$ cat src/rtl/pong_pkg.sv
// Shared types and constants for the pong match sequencer.
// Holds the FSM state enum, score width and a saturating score helper.
package pong_pkg;

  typedef enum logic [2:0] {
    IDLE      = 3'd0,
    SERVE     = 3'd1,
    RALLY     = 3'd2,
    POINT     = 3'd3,
    GAME_OVER = 3'd4
  } game_state_t;

  localparam int SCORE_W     = 4;
  localparam int WIN_SCORE_D = 9;

  function automatic logic [SCORE_W-1:0] sat_inc(
    input logic [SCORE_W-1:0] s,
    input logic [SCORE_W-1:0] lim
  );
    return (s >= lim) ? lim : s + 1'b1;
  endfunction

endpackage

$ cat src/rtl/pong_game_ctrl_if.sv
// Match-control bundle between the ball/paddle side and the score display.
// master drives tick/serve/score levels; slave is the sequencer.
interface pong_game_ctrl_if;
  import pong_pkg::*;

  logic               tick;
  logic               serve_btn;
  logic               score_left;
  logic               score_right;
  logic               ball_run;
  logic               ball_recenter;
  logic               serve_right;
  logic [SCORE_W-1:0] left_score;
  logic [SCORE_W-1:0] right_score;
  logic               game_over;
  logic               left_wins;
  logic [2:0]         state_o;

  modport master (
    output tick, serve_btn,
    output score_left, score_right,
    input  ball_run, ball_recenter,
    input  serve_right, left_score,
    input  right_score, game_over,
    input  left_wins, state_o
  );

  modport slave (
    input  tick, serve_btn,
    input  score_left, score_right,
    output ball_run, ball_recenter,
    output serve_right, left_score,
    output right_score, game_over,
    output left_wins, state_o
  );

endinterface

$ cat src/rtl/pong_edge_det.sv
// Rising-edge pulse generator with optional 2-flop synchroniser.
// Ports: clk, reset (sync, active-low), d level in, pulse 1-cycle out.
module pong_edge_det #(
  parameter bit SYNC = 1'b1
) (
  input  logic clk,
  input  logic reset,
  input  logic d,
  output logic pulse
);

  logic s1;
  logic s2;
  logic prev;
  logic cur;

  assign cur   = SYNC ? s2 : d;
  assign pulse = cur & ~prev;

  always_ff @(posedge clk) begin
    if (!reset) begin
      s1   <= 1'b0;
      s2   <= 1'b0;
      prev <= 1'b0;
    end else begin
      s1   <= d;
      s2   <= s1;
      prev <= cur;
    end
  end

endmodule

$ cat src/rtl/pong_game_ctrl.sv
// Pong match sequencer: serve/rally/point/game-over flow, scores, serve dir.
// Ports: clk, reset (sync, active-low), bus (pong_game_ctrl_if.slave).
module pong_game_ctrl
  import pong_pkg::*;
#(
  parameter int WIN_SCORE   = WIN_SCORE_D,
  parameter int SERVE_TICKS = 60,
  parameter int POINT_TICKS = 30,
  parameter int CNT_W       = 8
) (
  input logic               clk,
  input logic               reset,
  pong_game_ctrl_if.slave   bus
);

  localparam logic [SCORE_W-1:0] WIN =
    SCORE_W'(WIN_SCORE);
  localparam logic [CNT_W-1:0] SRV_N =
    CNT_W'(SERVE_TICKS);
  localparam logic [CNT_W-1:0] PNT_N =
    CNT_W'(POINT_TICKS);

  logic serve_req;
  logic pt_l;
  logic pt_r;

  pong_edge_det #(.SYNC(1'b1)) u_srv (
    .clk   (clk),
    .reset (reset),
    .d     (bus.serve_btn),
    .pulse (serve_req)
  );

  pong_edge_det #(.SYNC(1'b0)) u_pl (
    .clk   (clk),
    .reset (reset),
    .d     (bus.score_left),
    .pulse (pt_l)
  );

  pong_edge_det #(.SYNC(1'b0)) u_pr (
    .clk   (clk),
    .reset (reset),
    .d     (bus.score_right),
    .pulse (pt_r)
  );

  game_state_t        state_q, state_d;
  logic [CNT_W-1:0]   cnt_q, cnt_d;
  logic [SCORE_W-1:0] ls_q, ls_d;
  logic [SCORE_W-1:0] rs_q, rs_d;
  logic               sr_q, sr_d;
  logic               lw_q, lw_d;
  logic               run_q, run_d;
  logic               rec_q, rec_d;
  logic               go_q, go_d;
  logic               expire;
  logic [SCORE_W-1:0] scorer;

  // Counter at 1 or 0 on a tick ends the wait.
  assign expire = (cnt_q <= CNT_W'(1));
  // serve_right=1 means left took the last point.
  assign scorer = sr_q ? ls_q : rs_q;

  always_ff @(posedge clk) begin
    if (!reset) begin
      state_q <= IDLE;
      cnt_q   <= '0;
      ls_q    <= '0;
      rs_q    <= '0;
      sr_q    <= 1'b1;
      lw_q    <= 1'b0;
      run_q   <= 1'b0;
      rec_q   <= 1'b1;
      go_q    <= 1'b0;
    end else begin
      state_q <= state_d;
      cnt_q   <= cnt_d;
      ls_q    <= ls_d;
      rs_q    <= rs_d;
      sr_q    <= sr_d;
      lw_q    <= lw_d;
      run_q   <= run_d;
      rec_q   <= rec_d;
      go_q    <= go_d;
    end
  end

  always_comb begin
    state_d = state_q;
    cnt_d   = cnt_q;
    ls_d    = ls_q;
    rs_d    = rs_q;
    sr_d    = sr_q;
    lw_d    = lw_q;
    unique case (state_q)
      IDLE: begin
        if (serve_req) begin
          state_d = SERVE;
          cnt_d   = SRV_N;
        end
      end
      SERVE: begin
        if (bus.tick) begin
          if (expire) begin
            state_d = RALLY;
            cnt_d   = '0;
          end else begin
            cnt_d = cnt_q - 1'b1;
          end
        end
      end
      RALLY: begin
        if (pt_l) begin
          ls_d    = sat_inc(ls_q, WIN);
          sr_d    = 1'b1;
          state_d = POINT;
          cnt_d   = PNT_N;
        end else if (pt_r) begin
          rs_d    = sat_inc(rs_q, WIN);
          sr_d    = 1'b0;
          state_d = POINT;
          cnt_d   = PNT_N;
        end
      end
      POINT: begin
        if (bus.tick) begin
          if (!expire) begin
            cnt_d = cnt_q - 1'b1;
          end else if (scorer == WIN) begin
            state_d = GAME_OVER;
            lw_d    = sr_q;
            cnt_d   = '0;
          end else begin
            state_d = SERVE;
            cnt_d   = SRV_N;
          end
        end
      end
      GAME_OVER: begin
        if (serve_req) begin
          ls_d    = '0;
          rs_d    = '0;
          state_d = SERVE;
          cnt_d   = SRV_N;
        end
      end
      default: begin
        state_d = IDLE;
        cnt_d   = '0;
      end
    endcase
  end

  // Outputs follow the next state so they land with it.
  always_comb begin
    run_d = (state_d == RALLY);
    rec_d = (state_d != RALLY);
    go_d  = (state_d == GAME_OVER);
  end

  assign bus.ball_run      = run_q;
  assign bus.ball_recenter = rec_q;
  assign bus.serve_right   = sr_q;
  assign bus.left_score    = ls_q;
  assign bus.right_score   = rs_q;
  assign bus.game_over     = go_q;
  assign bus.left_wins     = lw_q;
  assign bus.state_o       = state_q;

endmodule
$ cat src/flat_wrapper.sv
// flat-port wrapper written by rule: the top's interface ports become plain ports
module pong_game_ctrl_flat import pong_pkg::*;
#(
  parameter int WIN_SCORE   = WIN_SCORE_D,
  parameter int SERVE_TICKS = 60,
  parameter int POINT_TICKS = 30,
  parameter int CNT_W       = 8
)
  (clk, reset, bus_tick, bus_serve_btn, bus_score_left, bus_score_right, bus_ball_run, bus_ball_recenter, bus_serve_right, bus_left_score, bus_right_score, bus_game_over, bus_left_wins, bus_state_o);
  pong_game_ctrl_if bus_i ();
  input logic clk;
  input logic reset;
  input wire logic [$bits(bus_i.tick)-1:0] bus_tick;
  input wire logic [$bits(bus_i.serve_btn)-1:0] bus_serve_btn;
  input wire logic [$bits(bus_i.score_left)-1:0] bus_score_left;
  input wire logic [$bits(bus_i.score_right)-1:0] bus_score_right;
  output wire logic [$bits(bus_i.ball_run)-1:0] bus_ball_run;
  output wire logic [$bits(bus_i.ball_recenter)-1:0] bus_ball_recenter;
  output wire logic [$bits(bus_i.serve_right)-1:0] bus_serve_right;
  output wire logic [$bits(bus_i.left_score)-1:0] bus_left_score;
  output wire logic [$bits(bus_i.right_score)-1:0] bus_right_score;
  output wire logic [$bits(bus_i.game_over)-1:0] bus_game_over;
  output wire logic [$bits(bus_i.left_wins)-1:0] bus_left_wins;
  output wire logic [$bits(bus_i.state_o)-1:0] bus_state_o;
  assign bus_i.tick = bus_tick;
  assign bus_i.serve_btn = bus_serve_btn;
  assign bus_i.score_left = bus_score_left;
  assign bus_i.score_right = bus_score_right;
  assign bus_ball_run = bus_i.ball_run;
  assign bus_ball_recenter = bus_i.ball_recenter;
  assign bus_serve_right = bus_i.serve_right;
  assign bus_left_score = bus_i.left_score;
  assign bus_right_score = bus_i.right_score;
  assign bus_game_over = bus_i.game_over;
  assign bus_left_wins = bus_i.left_wins;
  assign bus_state_o = bus_i.state_o;
  pong_game_ctrl #(.WIN_SCORE(WIN_SCORE), .SERVE_TICKS(SERVE_TICKS), .POINT_TICKS(POINT_TICKS), .CNT_W(CNT_W)) u_core (.clk(clk), .reset(reset), .bus(bus_i));
endmodule
$ cat config.mk
export PLATFORM = ihp-sg13g2
export DESIGN_NAME = pong_game_ctrl_flat
export DESIGN_NICKNAME = d
export VERILOG_FILES = /design/src/rtl/pong_pkg.sv /design/src/rtl/pong_game_ctrl_if.sv /design/src/rtl/pong_edge_det.sv /design/src/rtl/pong_game_ctrl.sv /design/src/flat_wrapper.sv
export SDC_FILE = /design/constraint.sdc
export NUM_CORES = 1
export LEC_CHECK = 0
export BUFFER_PORTS_ARGS = -buffer_cell sg13g2_buf_2
export CORE_MARGIN = 20
export CORE_UTILIZATION = 57
export CTS_CLUSTER_SIZE = 7
export DETAILED_ROUTE_END_ITERATION = 8
export MAX_ROUTING_LAYER = Metal4
export PLACE_DENSITY = 0.81
export SETUP_SLACK_MARGIN = 0.1
export SYNTH_ARGS = -nofsm -noshare
export SYNTH_HDL_FRONTEND = slang
export SYNTH_SLANG_ARGS = --single-unit
$ cat constraint.sdc
create_clock -name clk -period 1.5 [get_ports clk]
set_input_delay 0.3 -clock clk [delete_from_list [all_inputs] [get_ports clk]]
set_output_delay 0.3 -clock clk [all_outputs]
set_load 0.005 [all_outputs]
==> reports/qor.yml, run 1 <==
clock_tree:
  insertion_delay_ns: 0.20
  cts_setup_buffers: 0
  clkSinkCount: 28
  cts_made_buffers: 5
  cts_tree: "done"
  root_buffer: "buf_4"
  cts_hold_buf: 0
  h-tree-depth: 2
  clock_path_buffers: 2
  path_clk_slew_ns: 0.05
  cts_resized: 0
routing:
  vias: 1451
  antenna_left: 0
  drt_wl_total_um: 5320
  avgRoutedWirePerCell_um: 22.8
  drt_iter0_markers: 100
  firstDrtPassIters: 4
  avgViaCountPerCell: 6.23
  drc: 0
global_route:
  grt_pass1_wl_um: 8520
  antenna_found_initial: 0
  grt_overflow: 0
  grt_pass1_vias: 1384
  grt_usage_pct: 8.67
  grt_start_max_net_pins: 9
yosys:
  synth_cells: 183
  ys_types: 33
  synth_warnings: 1
  ys_seq_area_share_pct: 48.2
  synth_compound_area_share_pct: 12.5
  yosys_most_used_dff: "dfrbpq_1"
  synthSimpleGateAreaFrac_pct: 34.3
  synth-xor-area-share_pct: 0.510
  synth_comb_area_leader: "simple AND/OR/NAND/NOR gates"
  mappedNetlistArea_um2: 2850
  postSynthAreaPerCell_um2: 15.6
  ys_ff_latch: 28
  synthMuxAreaShare_pct: 0
place:
  preCtsSetupSlack_ns: 0.191
  gp_congestion: 0.591
  postPlaceCellArea_um2: 3200
  io_buffers: 21
  dp_hpwl_um: 4080
sta:
  worst_slack_ns: 0.192
  fin_crit_ns: 1.31
  fmaxAchievable_ghz: 0.765
  hold_viol: 0
  maxSlewViolCount: 0
  setup_viol: 0
  fin_setup_tns_ns: 0
  worst_hold_slack_ns: 0.254
  fin_skew_ns: 0.00460
  rsz0062_at_grt: "false"
  relSlewSlack_pct: 85.9
  drv_fanout: 0
  min_period_over_period_pct: 87.2
  worst_pin_slew_ns: 0.355
layout:
  drive_above_1_share_pct: 14.6
  areaGrowthSynthToFinish_pct: 15.2
  antenna_cells: 0
  multi_input_area_um2: 1360
  final_net_count: 241
  seqCellArea_um2: 1370
  fillCellCount: 208
  fin_area_um2: 3280
pwr:
  leakage_nw: 91.5
  power_w: 0.00167
  ir_worst_vdd_uv: 3100
  powerDensity_nw_per_um2: 510
floorplan:
  die-height_um: 111
  coreArea_um2: 4500
  rows: 17
  tap_cells: 0
  ioPinCount: 22
  initial_core_util_pct: 63.3
  die_w_um: 111
  dieArea_um2: 12300
critical_path:
  cp-start-kind: "flip-flop"
  end_kind: "flip-flop"
  cp_slowest_cell: "dfrbpq_1"
  critPathMaxFanout: 6
  cp.arrival_ns: 1.39
  crit_type: "reg2reg"
  cp_top_family: "simple AND/OR/NAND/NOR gates"
  required_ns: 1.58
  max_stage_delay_ns: 0.24
  critPathBufInv: 0
  crit_chain: "nor4_2, nand2_2, or4_1, a221oi_1, or3_1"
worst_hold_path:
  holdCritPathClass: "in2reg"
flow_run:
  cap_violations: 0
outcome:
  status: "finished, final reports clean"
==> routing by layer <==
layer   part of all wire [%]  wire length (um)  track usage [%]
Metal5                     0                 0                -
Metal4                   6.6               350            0.352
Metal3                    44              2350             9.76
Metal2                    49              2620             15.5
==> worst paths after layout <==
path	start	slack, ns	to	depth (start not counted)
worst min register to register	u_core.u_srv.s1	0.27	u_core.u_srv.cur	1
worst max-delay path	u_core.cnt_q[2]	0.19	u_core.cnt_q[2]	5
worst min-delay path	bus_serve_btn	0.25	u_core.u_srv.s1	2
worst max register to register	u_core.cnt_q[2]	0.19	u_core.cnt_q[2]	5
==> power by group <==
| group | switching, W | internal (W) |
|---|---|---|
| clock network | 0.000147 | 0.000123 |
| registers | 0.0000453 | 0.00107 |
| logic | 0.000171 | 0.000116 |
| total | 0.000363 | 0.00131 |
==> cells in the mapped netlist (2+ instances only) <==
cell      number  area share [%]
a21oi_1       14             4.5
a22oi_1        4             1.5
inv_1          9             1.7
nand4_1       10             3.8
and2_1        11             3.5
buf_4          2             1.0
nor3_1         6             1.9
o21ai_1        8             2.5
dfrbpq_1      28              48
or3_1          4             1.8
a21o_1         2            0.89
nand2b_1       6             1.9
nand3b_1       4             1.8
and3_1         2            0.89
nor2b_1        4             1.3
buf_1          5             1.3
nor2_1        10             2.5
nand3_1        7             2.2
or4_1          3             1.5
a221oi_1       5             2.5
nand2_1       23             5.9
nor4_1         5             1.9
==> registers in the layout (all words and copies together) (netlist names) <==
register	count
u_core.bus.right_score	4
u_core.u_srv.cur	1
u_core.bus.state_o	3
u_core.u_srv.prev	1
u_core.u_pl.prev	1
u_core.cnt_q	8
u_core.u_srv.s1	1
u_core.bus.ball_recenter	1
u_core.bus.left_score	4
u_core.bus.left_wins	1
u_core.bus.serve_right	1
u_core.u_pr.prev	1
u_core.bus.ball_run	1
==> through the flow <==
stage          std cells  util, %
6_report             233     72.9
5_1_grt              233     72.9
4_1_cts              233     72.6
3_5_place_dp         228     71.0
3_3_place_gp         228     71.0
2_1_floorplan        210        -
==> kinds of logic after synthesis <==
family,after synthesis
and+or+nand+nor,102
buffers and inverters,17
other,1
AOI/OAI and AO/OA,34
xor gates and xnor gates,1
DFF,28
==> cells in the final DEF, fill, tap and decap left out, types with 2 or more instances in the layout <==
master and count:
dfrbpq_1 28, tiehi 28, nand2_1 23, buf_2 22, a21oi_1 14, and2_1 11
nand4_1 10, nor2_1 10, inv_1 9, o21ai_1 8, nand3_1 7, nand2b_1 6
nor3_1 6, a221oi_1 5, buf_4 5, nor2b_1 4, nand3b_1 4, a22oi_1 4
nor4_1 4, or3_1 4, buf_1 4, or4_1 3, nor4_2 2, a21o_1 2
and3_1 2
==> cell type report <==
| class | count | area share (%) |
|---|---|---|
| repair buffers | 26 | 6.97 |
| inverters | 9 | 1.49 |
| multi-input cells | 137 | 41.3 |
| tie cells | 28 | 6.19 |
| clock buffers | 5 | 2.21 |
| flip-flops and latches | 28 | 41.8 |
No activity file was read; power rests on OpenSTA's default activity.
==> inputs of run 2 (changes only) <==
--- a/config.mk
+++ b/config.mk
@@ -7,11 +7,11 @@
 export LEC_CHECK = 0
 export BUFFER_PORTS_ARGS = -buffer_cell sg13g2_buf_2
 export CORE_MARGIN = 20
-export CORE_UTILIZATION = 57
+export CORE_UTILIZATION = 35
 export CTS_CLUSTER_SIZE = 7
 export DETAILED_ROUTE_END_ITERATION = 8
 export MAX_ROUTING_LAYER = Metal4
-export PLACE_DENSITY = 0.81
+export PLACE_DENSITY = 0.53
 export SETUP_SLACK_MARGIN = 0.1
 export SYNTH_ARGS = -nofsm -noshare
 export SYNTH_HDL_FRONTEND = slang
==> run 2 against run 1 <==
Against the previous run: clock skew about the same; fmax up 1.6%; worst hold slack about the same; clock-buffer cell count unchanged; setup slack better by 0.020 ns; sequential share of layout area down 0.14 points; combinational power about the same; sequential power about the same; flip-flop and latch count unchanged; highest routed layer unchanged.
==> reports/qor.yml, run 2 (synthesis results as in run 1) <==
routing:
  antenna_left: 0  # unchanged
  avgRoutedWirePerCell_um: 23.1  # +0.94%
  avgViaCountPerCell: 5.91  # -5.1%
  vias: 1395  # -3.9%
  drc: 0  # unchanged
  firstDrtPassIters: 4  # unchanged
  drt_iter0_markers: 74  # -26%
  drt_wl_total_um: 5440  # +2.2%
place:
  postPlaceCellArea_um2: 3220  # +0.68%
  dp.cells: 231  # +1.3%
  dp_hpwl_um: 4240  # +4.0%
  gp_congestion: 0.614  # +3.8%
  preCtsSetupSlack_ns: 0.229  # +0.0383 ns
  io_buffers: 21  # unchanged
sta:
  worst_slack_ns: 0.213  # +0.0205 ns
  maxSlewViolCount: 0  # unchanged
  worst_pin_slew_ns: 0.393  # +0.0385 ns
  drv_fanout: 0  # unchanged
  hold_viol: 0  # unchanged
  fin_skew_ns: 0.00476  # +0.000157 ns
  min_period_over_period_pct: 85.8  # -1.4 points
  fin_setup_tns_ns: 0  # unchanged
  fin_crit_ns: 1.29  # -0.0205 ns
  rsz0062_at_grt: "false"
  relSlewSlack_pct: 84.3  # -1.5 points
  fmaxAchievable_ghz: 0.777  # +1.6%
  setup_viol: 0  # unchanged
flow_run:
  cap_violations: 0  # unchanged
pwr:
  powerDensity_nw_per_um2: 508  # -0.37%
  ir_worst_vdd_uv: 7150  # +130%
  leakage_nw: 287  # +210%
layout:
  drive_above_1_share_pct: 14.0  # -0.61 points
  fin_util_pct: 42.2  # -31 points
  largest_reg_flops: 8  # unchanged
  seqCellArea_um2: 1370  # unchanged
  fillCellCount: 520  # +150%
  final_net_count: 244  # +1.2%
  antenna_cells: 0  # unchanged
  areaGrowthSynthToFinish_pct: 15.6
  final_cell_mix: "dfrbpq_1, tiehi, nand2_1, buf_2, a21oi_1"
  multi_input_area_um2: 1350  # -0.80%
  fin_cells: 236  # +1.3%
  regMostFlops: "u_core.cnt_q"
  fin_area_um2: 3290  # +0.33%
critical_path:
  crit_chain: "nor4_2, nand2_2, or4_1, a221oi_1, or3_1"
  critPathMaxFanout: 6  # unchanged
  crit-reg2reg-launch: "u_core.cnt_q[2]"
  cp_slowest_cell: "dfrbpq_1"
  cp-start-kind: "flip-flop"
  r2r-end: "u_core.cnt_q[3]"
  cp.arrival_ns: 1.37  # -0.02 ns
  r2r_slack_ns: 0.21  # +0.02 ns
  endpoint: "u_core.cnt_q[3]"
  max_stage_delay_ns: 0.24  # about the same
  r2r.worst_path.cells: 5  # unchanged
  required_ns: 1.58  # about the same
  crit_type: "reg2reg"
  cp-startpoint: "u_core.cnt_q[2]"
  end_kind: "flip-flop"
clock_tree:
  cts_hold_buf: 0  # unchanged
  root_buffer: "buf_4"
  cts_made_buffers: 5  # unchanged
  insertion_delay_ns: 0.20  # about the same
  clock_path_buffers: 2  # unchanged
  cts_setup_buffers: 0  # unchanged
  cts_resized: 0  # unchanged
  clkSinkCount: 28  # unchanged
  path_clk_slew_ns: 0.05  # about the same
  cts_tree: "done"
  h-tree-depth: 2  # unchanged
global_route:
  grt_start_max_net_pins: 9  # unchanged
  grt_overflow: 0  # unchanged
  grt_pass1_vias: 1453  # +5.0%
  antenna_found_initial: 0  # unchanged
  grt_pass1_wl_um: 8910  # +4.6%
  grt_usage_pct: 6.45  # -2.2 points
floorplan:
  die_w_um: 130  # +18%
  tap_cells: 0  # unchanged
  rows: 23  # +6
  ioPinCount: 22  # unchanged
  die-height_um: 130  # +18%
  dieArea_um2: 17000  # +38%
  initial_core_util_pct: 36.5  # -27 points
  coreArea_um2: 7800  # +73%
worst_hold_path:
  holdCritPathClass: "in2reg"
outcome:
  status: "finished, final reports clean"
## run 2: changes by cell type in the layout (fill, tap and decap cells not counted)
cell	previous run	this run
buf_1	4	7
nor4_1	4	5
nor4_2	2	1
## run 2: metal layers
metal | vias up | GRT usage, % | part of all wire (%) | routed length (um)
Metal1 | 757 | - | - | -
Metal2 | 614 | 11.4 | 52 | 2830
Metal3 | 24 | 7.61 | 46 | 2530
Metal4 | 0 | 0 | 1.6 | 88
Metal5 | - | - | 0 | 0
## run 2: worst min-delay path by stage
stage                          from          endpoint  slack, ns  cells past startpoint
finish              bus_score_right  u_core.u_pr.prev       0.25                      2
global route          bus_serve_btn   u_core.u_srv.s1       0.24                      2
CTS                 bus_score_right  u_core.u_pr.prev       0.24                      2
detailed placement  u_core.u_srv.s1  u_core.u_srv.cur       0.25                      1
global placement    u_core.u_srv.s1  u_core.u_srv.cur       0.25                      1
floorplan           u_core.u_srv.s1  u_core.u_srv.cur       0.25                      1
## run 2: metrics by stage
step	power, W	hold slack, ns
2_1_floorplan	0.00133	0.249
3_3_place_gp	0.00141	0.253
3_5_place_dp	0.00141	0.253
4_1_cts	0.00169	0.241
5_1_grt	0.00175	0.242
6_report	0.00167	0.254
## run 2: critical path: cells and delay by family, from the launching register on
kind / cells / cell delay [ns]
simple gates: 4 / 0.69
flops: 1 / 0.24
compound gates: 1 / 0.24
## run 2: area by class of cell
class / count / area share (%)
flip-flops and latches: 28 / 41.7
clock buffers: 5 / 2.20
inverters: 9 / 1.49
multi-input cells: 137 / 40.9
repair buffers: 29 / 7.60
tie cells: 28 / 6.17
## run 2: where the power goes
group          total [W]  internal [W]  switching [W]
Combinational   0.000285      0.000117       0.000168
Clock           0.000278      0.000123       0.000154
Sequential       0.00111       0.00107      0.0000398
Total            0.00167       0.00131       0.000362
